==> src/rtl/fpu_norm_round.sv <==
// rtl/fpu_norm_round.sv - single-precision post-add normalise and round-to-nearest-even stage
// Normalises the adder significand one bit per cycle, rounds, and packs the IEEE-754 word.
module fpu_norm_round (
  input  logic        clk,
  input  logic        rst,
  input  logic        in_valid,
  output logic        in_ready,
  input  logic        sign_in,
  input  logic [7:0]  exp_in,
  input  logic [26:0] mant_in,
  input  logic        carry_in,
  output logic        out_valid,
  input  logic        out_ready,
  output logic [31:0] result,
  output logic        overflow,
  output logic        underflow,
  output logic        inexact
);

  typedef enum logic [1:0] {
    IDLE  = 2'd0,
    SHIFT = 2'd1,
    ROUND = 2'd2,
    DONE  = 2'd3
  } state_t;

  state_t state, state_nx;

  logic        sign_r;
  logic [8:0]  exp_r;
  logic [26:0] mant_r;
  logic [31:0] result_r;
  logic        overflow_r;
  logic        underflow_r;
  logic        inexact_r;

  logic        capture;
  logic        in_zero;
  logic        in_norm_done;
  logic [26:0] mant_sh;
  logic [8:0]  exp_dec;
  logic        shift_done;

  logic        guard_b;
  logic        round_b;
  logic        sticky_b;
  logic        round_up;
  logic [24:0] sig25;
  logic [23:0] sig24;
  logic [8:0]  exp_fin;
  logic [7:0]  exp_field;
  logic [31:0] res_c;
  logic        ovf_c;
  logic        unf_c;
  logic        inx_c;

  assign in_ready  = (state == IDLE);
  assign out_valid = (state == DONE);
  assign result    = result_r;
  assign overflow  = overflow_r;
  assign underflow = underflow_r;
  assign inexact   = inexact_r;

  assign capture = in_ready && in_valid;
  assign in_zero = (mant_in == 27'd0);

  // Stop shifting as soon as the shifted value is normalised or the exponent has
  // bottomed out, so each SHIFT cycle does real work and n shifts cost n cycles.
  assign in_norm_done = mant_in[26] || (exp_in <= 8'd1);
  assign mant_sh      = {mant_r[25:0], 1'b0};
  assign exp_dec      = exp_r - 9'd1;
  assign shift_done   = mant_sh[26] || (exp_dec <= 9'd1);

  always_ff @(posedge clk or posedge rst) begin
    if (rst) begin
      state <= IDLE;
    end else begin
      state <= state_nx;
    end
  end

  always_comb begin
    state_nx = state;
    case (state)
      IDLE: begin
        if (in_valid) begin
          if (carry_in) begin
            state_nx = ROUND;
          end else if (in_zero) begin
            state_nx = DONE;
          end else if (in_norm_done) begin
            state_nx = ROUND;
          end else begin
            state_nx = SHIFT;
          end
        end
      end
      SHIFT: begin
        if (shift_done) begin
          state_nx = ROUND;
        end
      end
      ROUND: begin
        state_nx = DONE;
      end
      DONE: begin
        if (out_ready) begin
          state_nx = IDLE;
        end
      end
      default: begin
        state_nx = IDLE;
      end
    endcase
  end

  // Round-to-nearest-even on the 24-bit significand held in mant_r[26:3].
  always_comb begin
    guard_b   = mant_r[2];
    round_b   = mant_r[1];
    sticky_b  = mant_r[0];
    round_up  = guard_b && (round_b || sticky_b || mant_r[3]);
    sig25     = {1'b0, mant_r[26:3]} + {24'd0, round_up};
    sig24     = sig25[24] ? 24'h800000 : sig25[23:0];
    exp_fin   = exp_r + {8'd0, sig25[24]};
    inx_c     = guard_b || round_b || sticky_b;
    exp_field = 8'd0;
    res_c     = 32'd0;
    ovf_c     = 1'b0;
    unf_c     = 1'b0;
    if (exp_fin >= 9'd255) begin
      res_c = {sign_r, 8'hFF, 23'd0};
      ovf_c = 1'b1;
      inx_c = 1'b1;
    end else if (!sig24[23]) begin
      res_c = {sign_r, 8'd0, sig24[22:0]};
      unf_c = inx_c;
    end else begin
      // A significand that reached the hidden bit from exponent 0 is still the smallest normal.
      exp_field = (exp_fin[7:0] == 8'd0) ? 8'd1 : exp_fin[7:0];
      res_c     = {sign_r, exp_field, sig24[22:0]};
    end
  end

  always_ff @(posedge clk or posedge rst) begin
    if (rst) begin
      sign_r      <= 1'b0;
      exp_r       <= 9'd0;
      mant_r      <= 27'd0;
      result_r    <= 32'd0;
      overflow_r  <= 1'b0;
      underflow_r <= 1'b0;
      inexact_r   <= 1'b0;
    end else begin
      case (state)
        IDLE: begin
          if (capture) begin
            sign_r <= sign_in;
            if (carry_in) begin
              mant_r <= {1'b1, mant_in[26:2], mant_in[1] | mant_in[0]};
              exp_r  <= {1'b0, exp_in} + 9'd1;
            end else begin
              mant_r <= mant_in;
              exp_r  <= {1'b0, exp_in};
              if (in_zero) begin
                result_r    <= 32'd0;
                overflow_r  <= 1'b0;
                underflow_r <= 1'b0;
                inexact_r   <= 1'b0;
              end
            end
          end
        end
        SHIFT: begin
          mant_r <= mant_sh;
          exp_r  <= exp_dec;
        end
        ROUND: begin
          result_r    <= res_c;
          overflow_r  <= ovf_c;
          underflow_r <= unf_c;
          inexact_r   <= inx_c;
        end
        default: begin
        end
      endcase
    end
  end

endmodule
==> config.mk <==
export PLATFORM = asap7
export DESIGN_NAME = fpu_norm_round
export DESIGN_NICKNAME = d
export VERILOG_FILES = /design/src/rtl/fpu_norm_round.sv
export SDC_FILE = /design/constraint.sdc
export NUM_CORES = 1
export LEC_CHECK = 0
export BUFFER_PORTS_ARGS = -buffer_cell BUFx2_ASAP7_75t_R
export CAP_MARGIN = 20
export CORE_MARGIN = 1
export CORE_UTILIZATION = 55
export CORNER = WC
export DETAILED_ROUTE_END_ITERATION = 8
export HOLD_SLACK_MARGIN = 3.0
export PLACE_DENSITY = 0.78
export SLEW_MARGIN = 25
export SYNTH_ARGS = -nofsm -noshare
export SYNTH_HDL_FRONTEND = slang
export SYNTH_SLANG_ARGS = --single-unit
==> constraint.sdc <==
# times in ps, capacitances in fF
create_clock -name clk -period 920 [get_ports clk]
set_clock_uncertainty 20 [all_clocks]
set_input_delay 46 -clock clk [delete_from_list [all_inputs] [get_ports clk]]
set_output_delay 46 -clock clk [all_outputs]
set_load 3 [all_outputs]
==> metrics.md, run 1 <==
| Metric | Value |
|---|---|
| Status | complete, no violations |
| Cells after Synth | ~560 |
| Fmax | 1443 MHz |
| Yosys top cell area share | a little over a third |
| DR iter-0 viols | ~210 |
| Min Hold Slack | approximately 9.3 ps |
| DPL Wire Length | 1.193 mm |
| Layout cell share with drive strength beyond 1 | 36.12% |
| Slew Viols, Final | 0 |
| Max VDD drop | 1.780 mV |
| Drt via density | around 7.5 |
| Clock Path Buffers | 2 |
| Sequential area share after synthesis | 36.58% |
| Worst path required time | 962 ps |
| Worst flop-to-flop path startpoint | mant_r[2] |
| Wire length on M3 | 768 um |
| Crit end category | register |
| Worst-Margin Slew | 228.0 ps |
| Synth Warn # | 1 |
| Port bufs | 77 |
| Root Driver | BUFx4 |
| # diodes | 0 |
| Clk pin slew, worst setup/hold paths | approximately 37 ps |
| CP startpoint kind | register |
| Fin crit period | 693.2 ps |
| First-pass GRT wire length | roughly 2.6 mm |
| Crit Path Max Fanout | 24 |
| M2 WL | 586 um |
| Crit path capture | result[12] |
| Crit path kind | reg2reg |
| Pre-CTS setup slack | 237.7 ps |
| Total core area | approximately 140 um2 |
| Worst-Skew Late Latency | 94 ps |
| Largest cells by area after synthesis | DFFASRHQNx1 (37%), OAI22x1 (9.7%), BUFx2 (6.8%) |
| Die height | 13.81 um |
| WP data arrival | ~740 ps |
| Drt total wl | 1.590 mm |
| Post-route setup TNS | 0 ps |
| Synth Register Bits | 74 |
| M4 Wirelength | 195 um |
| Drt pass-1 iters | 4 |
| Hold WC Path Type | in2reg |
| Syn_area_per_cell | 0.1372 um2 |
| Biggest area consumer among synthesized cells | DFFASRHQNx1 |
| Post-route ant nets | 0 |
| Flop2flop setup slack | 227 ps |
| Synth Cell Area | ~77 um2 |
| Max_cap viols | 0 |
| Static Leak | 813.7 nW |
| Part of the cycle the worst path needs | about three quarters |
| # clock sinks | 74 |
| Width of the die | 13.81 um |
| GP Congestion | 0.5694 |
| Yosys cell types | 39 |
| Die Area | 190.6 um2 |
| Normalized max-slew margin | between 20% and 30% |
| CTS Buf Count | 9 |
| RSZ-0062 raised after global routing | no |
| Gr usage total | around 10% |
| Final setup fails | 0 |
| Async set-reset flop share out of synthesis | 100.0% |
| GRT overflow | 0 |
| Boundary pin count | 78 |
| H-tree depth | 3 |
| CTS tree | done |
| Pwr Density | about 5200 mW/mm2 |
| Wire length per cell | 2.036 um |
| Worst r2r dst | result[12] |
| Via count | 5896 |
| Hold Vio Cnt, Final | 0 |
| Setup crit start | mant_r[2] |
| Worst setup margin | 226.8 ps |
| Post-synth top flop | DFFASRHQNx1 |
| Largest net degree at the start of global routing | 41 |
| # DRC | 0 |
| Total design power | 0.4586 mW |
| Inst Count DP | approximately 720 |
| Nets | approximately 730 |
| Non-Filler Instances | 781 |
| Reg2Reg Depth | 6 |
| Vias in the first global route | slightly above 5000 |
| Row Count | 43 |
| Initial core utilization | 56.10% |
| Area grow syn2layout | 14.68% |
## synthesized netlist by cell type, drive strengths merged, types with 2 or more instances
library cell  instances
AND5                  2
OAI22                51
XOR2                 19
AND3                 15
AOI211                2
BUF                  85
OAI21                11
XNOR2                12
OR5                   6
INV                  54
AND2                 32
OR3                  19
DFFASRHQN            74
OR4                  14
NAND2                13
AO22                  3
OR2                  10
AO21                 36
OA211                 3
NOR2                 11
AO222                 6
AND4                  4
AO221                 3
AO32                 29
AOI21                27
OA21                 13
## layout make-up
cell class,count,area (um2)
tie,74,3.237
clock inverter,5,0.4228
tap,86,2.508
clock buffer,11,1.327
multi-input combinational,345,39.51
inverter,54,2.406
sequential,74,28.05
timing repair buffer,132,10.47
fill,734,48.74
## worst max-delay path, stage by stage, from the launching register on
cell	delay, ps
DFFASRHQNx1	145
OR5x2	110
OR3x2	74
OR3x1	91
OR4x1	80
OAI21x1	61
AO32x1	72
## worst min-delay path by stage
stage / start / to / slack (ps) / depth (start not counted)
detailed placement: mant_in[0] / mant_r[0] / 65 / 3
global route: exp_in[2] / exp_r[2] / 7 / 4
finish: exp_in[2] / exp_r[2] / 9 / 4
global placement: mant_in[0] / mant_r[0] / 65 / 3
floorplan: mant_in[0] / mant_r[0] / 31 / 2
CTS: out_ready / state[0] / 4 / 4
## through the flow
| stage | cell area [um2] | utilization [%] |
|---|---|---|
| global route | 87.93 | 64.34 |
| global placement | 81.87 | 59.90 |
| detailed placement | 82.57 | 60.41 |
| floorplan | 79.87 | - |
| CTS | 86.79 | 63.51 |
| finish | 87.93 | 64.34 |
## metal layers
layer  global-route usage [%]  vias up  part of all wire, %
M1                          -     2154                    -
M2                      25.47     3215                   37
M3                      19.72      479                   48
M4                      2.391       48                   12
M5                      3.011        0                  2.5
M6                          0        0                    0
M7                          0        -                    0
## where the power goes
part / switching [mW] / total [mW] / internal (mW)
Clock: 0.0274 / 0.0505 / 0.0231
Sequential: 0.0469 / 0.168 / 0.121
Combinational: 0.121 / 0.240 / 0.118
## kinds of logic (layout without fill, tap and decap cells)
| group | count (synthesis) | after routing | share of synthesized area [%] |
|---|---|---|---|
| simple gates | 127 | 127 | 15.36 |
| xor+xnor | 31 | 31 | 6.503 |
| other cells | 1 | 74 | 0.05705 |
| compound gates | 187 | 187 | 29.66 |
| buf+inv | 139 | 202 | 11.83 |
| flops | 74 | 74 | 36.58 |
## sequential cells by signal, summed over array words and instances (netlist names)
register,count
underflow,1
sign_r,1
inexact,1
exp_r,9
overflow,1
result,32
mant_r,27
state,2
## layout by cell type (no fill, tap or decap), types with 3 or more instances in the layout
| cell | n |
|---|---|
| AND4x1 | 4 |
| NOR2x1 | 11 |
| TIEHIx1 | 74 |
| AND3x1 | 15 |
| OAI21x1 | 11 |
| INVx1 | 52 |
| OR3x1 | 18 |
| OR2x2 | 9 |
| OA211x2 | 3 |
| DFFASRHQNx1 | 74 |
| OAI22x1 | 51 |
| BUFx4 | 9 |
| AO22x1 | 3 |
| NAND2x1 | 13 |
| AO221x1 | 3 |
| XNOR2x2 | 11 |
| BUFx3 | 5 |
| AO222x2 | 6 |
| AO32x1 | 29 |
| OA21x2 | 13 |
| BUFx10 | 6 |
| AND2x2 | 32 |
| OR5x1 | 4 |
| BUFx2 | 118 |
| BUFx4f | 4 |
| XOR2x2 | 19 |
| INVx3 | 4 |
| OR4x1 | 12 |
| AO21x1 | 36 |
| AOI21x1 | 27 |
## what timing repair did
item,4_1_cts,5_1_grt
gates resized for setup,0,0
setup buffers,0,0
hold endpoints to repair,68,2
hold buffers,34,2
(Power assumes the default switching activity.)
==> inputs of run 2 (changes only) <==
==> constraint.sdc (replaced) <==
# times in ps, capacitances in fF
create_clock -name clk -period 700 [get_ports clk]
set_clock_uncertainty 20 [all_clocks]
set_input_delay 35 -clock clk [delete_from_list [all_inputs] [get_ports clk]]
set_output_delay 35 -clock clk [all_outputs]
set_load 3 [all_outputs]
==> metrics.md, run 2 (same netlist as run 1, synthesis figures left out) <==
| Metric | Value |
|---|---|
| Status | complete, no violations |
| DPL Wire Length | approximately 1.2 mm |
| Final setup fails | 0 |
| # diodes | 0 |
| Worst path required time | between 700 and 800 ps |
| Hold_sp | out_ready |
| Root Driver | BUFx4 |
| Total core area | 136.7 um2 |
| Worst setup margin | 75.55 ps |
| Most common cell after layout, fill and taps aside | BUFx2 |
| Die Area | 190.6 um2 |
| Register area | 28.05 um2 |
| Gr usage total | 10.38% |
| Drt pass-1 iters | 4 |
| Hold Vio Cnt, Final | 0 |
| Post-route ant nets | 0 |
| Wire length on M3 | 774 um |
| Part of the cycle the worst path needs | 89.21% |
| DR iter-0 viols | 184 |
| Pwr Density | around 7000 mW/mm2 |
| GP Congestion | about 0.58 |
| Port bufs | 77 |
| CTS tree | done |
| Fin crit period | 624.4 ps |
| Wire length per cell | 1.985 um |
| Worst-Skew Late Latency | 93 ps |
| Fmax | around 1600 MHz |
| Post-CTS setup buffers | 0 |
| Drt via density | 7.386 |
| Drt total wl | 1.606 mm |
| Crit Path Max Fanout | 11 |
| Max VDD drop | around 2.5 mV |
| WP data arrival | 669 ps |
| Layout cell share with drive strength beyond 1 | 38.59% |
| Worst flop-to-flop path startpoint | mant_r[6] |
| Hold buffer count at CTS | 38 |
| M4 Wirelength | around 200 um |
| Vias in the first global route | 5380 |
| Via count | around 6000 |
| RSZ-0062 raised after global routing | no |
| Post-route setup TNS | 0 ps |
| # DRC | 0 |
| Largest net degree at the start of global routing | 37 |
| CP startpoint kind | register |
| Most frequent cells in the layout | BUFx2 (149), DFFASRHQNx1 (74), TIEHIx1 (74) |
| CTS Buf Count | 9 |
| Max reg flops | 32 |
| Setup crit start | mant_r[6] |
| Static Leak | 840.3 nW |
| Normalized max-slew margin | about a third |
| Die height | around 14 um |
| Clk pin slew, worst setup/hold paths | 35 ps |
| Boundary pin count | 78 |
| Initial core utilization | 56.10% |
| Width of the die | 13.81 um |
| Filler Cells Inserted | ~700 |
| # clock sinks | 74 |
| M2 WL | 594 um |
| First-pass GRT wire length | roughly 2.6 mm |
| Row Count | 43 |
| Pre-CTS setup slack | 97.67 ps |
| Nets | 759 |
| Crit end category | register |
| Area grow syn2layout | 17.27% |
| Post-CTS Resized | 0 |
| Crit path kind | reg2reg |
| Max_cap viols | 0 |
| GRT overflow | 0 |
| Clock Path Buffers | 2 |
| Slew Viols, Final | 0 |
| Worst-Margin Slew | 212.9 ps |
| Hold WC Path Type | in2reg |
| Multi-input logic area | approximately 40 um2 |
| H-tree depth | 3 |
run 2: area by class of cell:
type	count	share of cell area, %
clock buffers	13	1.686
inverters	54	2.676
clock inverters	3	0.2919
multi-input cells	345	43.94
tie cells	74	3.600
well taps	86	2.789
flip-flops and latches	74	31.20
repair buffers	160	13.82
run 2: critical path, cell delays in order, from the launching register on:
cell,delay [ps]
DFFASRHQNx1,97
OR5x2,108
OR3x2,74
OR3x1,62
OR4x1,72
OAI21x1,29
BUFx3,52
BUFx4f,41
AO32x1,40
run 2: where the power goes:
group	leakage, nW	internal [mW]	switching, mW
clock	29.9	0.0321	0.0344
sequential	167	0.159	0.0315
combinational	643	0.164	0.192
total	840	0.355	0.258
run 2: path summary, 6_finish.rpt:
| check | endpoint | slack [ps] | cells after the start |
|---|---|---|---|
| worst min register to register | result[11] | 78 | 2 |
| min in group asynchronous | mant_r[14] | 12 | 5 |
| worst max-delay path | result[5] | 76 | 8 |
| worst max register to register | result[5] | 76 | 8 |
| worst min-delay path | state[1] | 4 | 5 |
| max in group asynchronous | mant_r[8] | 573 | 6 |
run 2: per-layer routing:
metal  part of all wire, %  vias to the layer above  global-route usage (%)
M1                       -                     2212                       -
M2                      37                     3237                   25.67
M3                      48                      476                   19.83
M4                      12                       50                   2.968
M5                     2.5                        0                   2.538
M6                       0                        0                       0
M7                       0                        -                       0
run 2: metrics by stage:
step	hold WS [ps]	utilization, %	instance area, um2	instances	total power, mW
after CTS	4.081	65.53	89.56	805	0.6125
after global routing	3.060	65.79	89.91	809	0.6357
final	3.867	65.79	89.91	809	0.6141
after detailed placement	43.94	62.20	85.02	751	0.5447
after floorplan	20.09	-	79.87	632	0.5093
after global placement	53.78	61.35	83.85	744	0.5340
==> inputs of run 3 (changes only) <==
--- a/config.mk
+++ b/config.mk
@@ -8,11 +8,12 @@
 export BUFFER_PORTS_ARGS = -buffer_cell BUFx2_ASAP7_75t_R
 export CAP_MARGIN = 20
 export CORE_MARGIN = 1
-export CORE_UTILIZATION = 55
+export CORE_UTILIZATION = 51
 export CORNER = WC
 export DETAILED_ROUTE_END_ITERATION = 8
 export HOLD_SLACK_MARGIN = 3.0
-export PLACE_DENSITY = 0.78
+export MAX_ROUTING_LAYER = M5
+export PLACE_DENSITY = 0.73
 export SLEW_MARGIN = 25
 export SYNTH_ARGS = -nofsm -noshare
 export SYNTH_HDL_FRONTEND = slang
==> metrics.md, run 3 (same netlist as run 1, synthesis figures left out) <==
| Metric | Value |
|---|---|
| Crit Path Max Fanout | 11 |
| Pre-CTS setup slack | 98.16 ps |
| DPL Wire Length | 1.197 mm |
| Crit end category | register |
| Fmax | 1593 MHz |
| Logic pwr share | approximately three fifths |
| Area grow syn2layout | 16.94% |
| Worst-Skew Late Latency | 95 ps |
| Max_cap viols | 0 |
| Post-route setup TNS | 0 ps |
| Placed instance area | 83.95 um2 |
| DR iter-0 viols | 148 |
| Wire length per cell | 2.030 um |
| Clk network pwr share | 10.1% |
| Pwr Density | between 6000 and 7000 mW/mm2 |
| Slowest CP cell | OR5x2 |
| Slew Viols, Final | 0 |
| Nets | between 700 and 800 |
| Post-CTS Resized | 0 |
| CTS Buf Count | 9 |
| Post-route ant nets | 0 |
| CP startpoint kind | register |
| Seq pwr share | ~31% |
| Part of the cycle the worst path needs | 89.69% |
| Worst-Margin Slew | 219.8 ps |
| Final setup fails | 0 |
| Most common cell after layout, fill and taps aside | BUFx2 |
| Post-CTS setup buffers | 0 |
| Port bufs | 77 |
| Row Count | 45 |
| Crit path cell chain | OR5x2, OR3x2, OR3x1, OR4x1, OAI21x1, BUFx4f, BUFx3, AO32x1 |
| Root Driver | BUFx4 |
| # DRC | 0 |
| Static Leak | 833.8 nW |
| Worst path required time | 747 ps |
| Max incr delay on CP | 109 ps |
| Max reg flops | 32 |
| Die Area | approximately 200 um2 |
| First-pass GRT wire length | 2.643 mm |
| Via count | 5888 |
| Drt total wl | 1.646 mm |
| Width of the die | 14.26 um |
| Gr usage total | between 10% and 20% |
| Pint | 0.3433 mW |
| Drt pass-1 iters | 4 |
| Worst setup margin | between 70 and 80 ps |
| Total core area | between 100 and 150 um2 |
| # diodes | 0 |
| Hold Vio Cnt, Final | 0 |
| Crit path kind | reg2reg |
| RSZ-0062 raised after global routing | no |
| WP data arrival | between 600 and 700 ps |
| Psw | 0.2609 mW |
| H-tree depth | 3 |
| Clock Path Buffers | 2 |
| GRT overflow | 0 |
| Largest net degree at the start of global routing | 53 |
| Sw frac | between 40% and 50% |
| Vias in the first global route | approximately 5300 |
| Boundary pin count | slightly below 80 |
| Fin crit period | around 630 ps |
| Hold buffer count at CTS | 39 |
| Min Hold Slack | 7.968 ps |
| Final Cell Area | 89.67 um2 |
| CTS tree | done |
| Status | complete, no violations |
| Drt via density | 7.260 |
| Most frequent cells in the layout | BUFx2 (149), DFFASRHQNx1 (74), TIEHIx1 (74) |
| # clock sinks | 74 |
| Clk pin slew, worst setup/hold paths | 38 ps |
| Max VDD drop | 2.220 mV |
| Initial core utilization | 51.71% |
| Normalized max-slew margin | 31.32% |
| GP Congestion | 0.6550 |
| Hold WC Path Type | in2reg |
| Layout cell share with drive strength beyond 1 | 38.42% |
| Die height | 14.26 um |
run 3: cell types whose count changed in the layout (fill, tap and decap cells not counted):
cell	before	now
INVx3	1	3
INVx4	3	1
INVx5	0	3
BUFx3	5	3
BUFx8	3	0
INVx6	0	1
BUFx4f	2	1
BUFx10	2	3
BUFx6f	2	1
run 3: critical path: cells and delay by family (launching register included):
kind / cells / cell delay [ps]
compound gates: 2 / 72
buf+inv: 2 / 91
flops: 1 / 99
simple gates: 4 / 315
run 3: area by class of cell:
cell class / instances / area [um2]
clock buffer: 9 / 0.9185
clock inverter: 7 / 0.6561
fill: 792 / 58.61
inverter: 54 / 2.406
multi-input combinational: 345 / 39.51
sequential: 74 / 28.05
tap: 90 / 2.624
tie: 74 / 3.237
timing repair buffer: 158 / 12.26
run 3: path summary, 6_finish.rpt:
| path | start | to | slack (ps) | cells past startpoint |
|---|---|---|---|---|
| min in group asynchronous | rst | result[24] | 10 | 5 |
| hold reg to reg | result[22] | result[22] | 79 | 2 |
| hold / removal | mant_in[4] | mant_r[4] | 8 | 5 |
| max in group asynchronous | rst | mant_r[1] | 505 | 6 |
| setup reg to reg | mant_r[5] | result[3] | 72 | 8 |
| setup / recovery | mant_r[5] | result[3] | 72 | 8 |
run 3: power groups by stage:
stage	sequential, mW	clock (mW)	combinational (mW)
2_1_floorplan	0.184	0	0.326
3_3_place_gp	0.191	0	0.344
3_5_place_dp	0.192	0	0.348
4_1_cts	0.189	0.0614	0.353
5_1_grt	0.192	0.0646	0.372
6_report	0.189	0.0611	0.355
run 3: per-stage QoR:
step	power, mW	utilization (%)	cells
after floorplan	0.5093	-	632
after CTS	0.6033	59.60	802
after detailed placement	0.5400	56.62	747
after global placement	0.5348	56.62	747
final	0.6050	60.47	811
after global routing	0.6288	60.47	811
run 3: metal layers:
layer	share of wire, %	GRT usage, %	routed length (um)
M2	38	24.62	620
M3	48	18.88	790
M4	11	2.046	188
M5	2.9	2.710	47
M6	0	-	0
M7	0	-	0
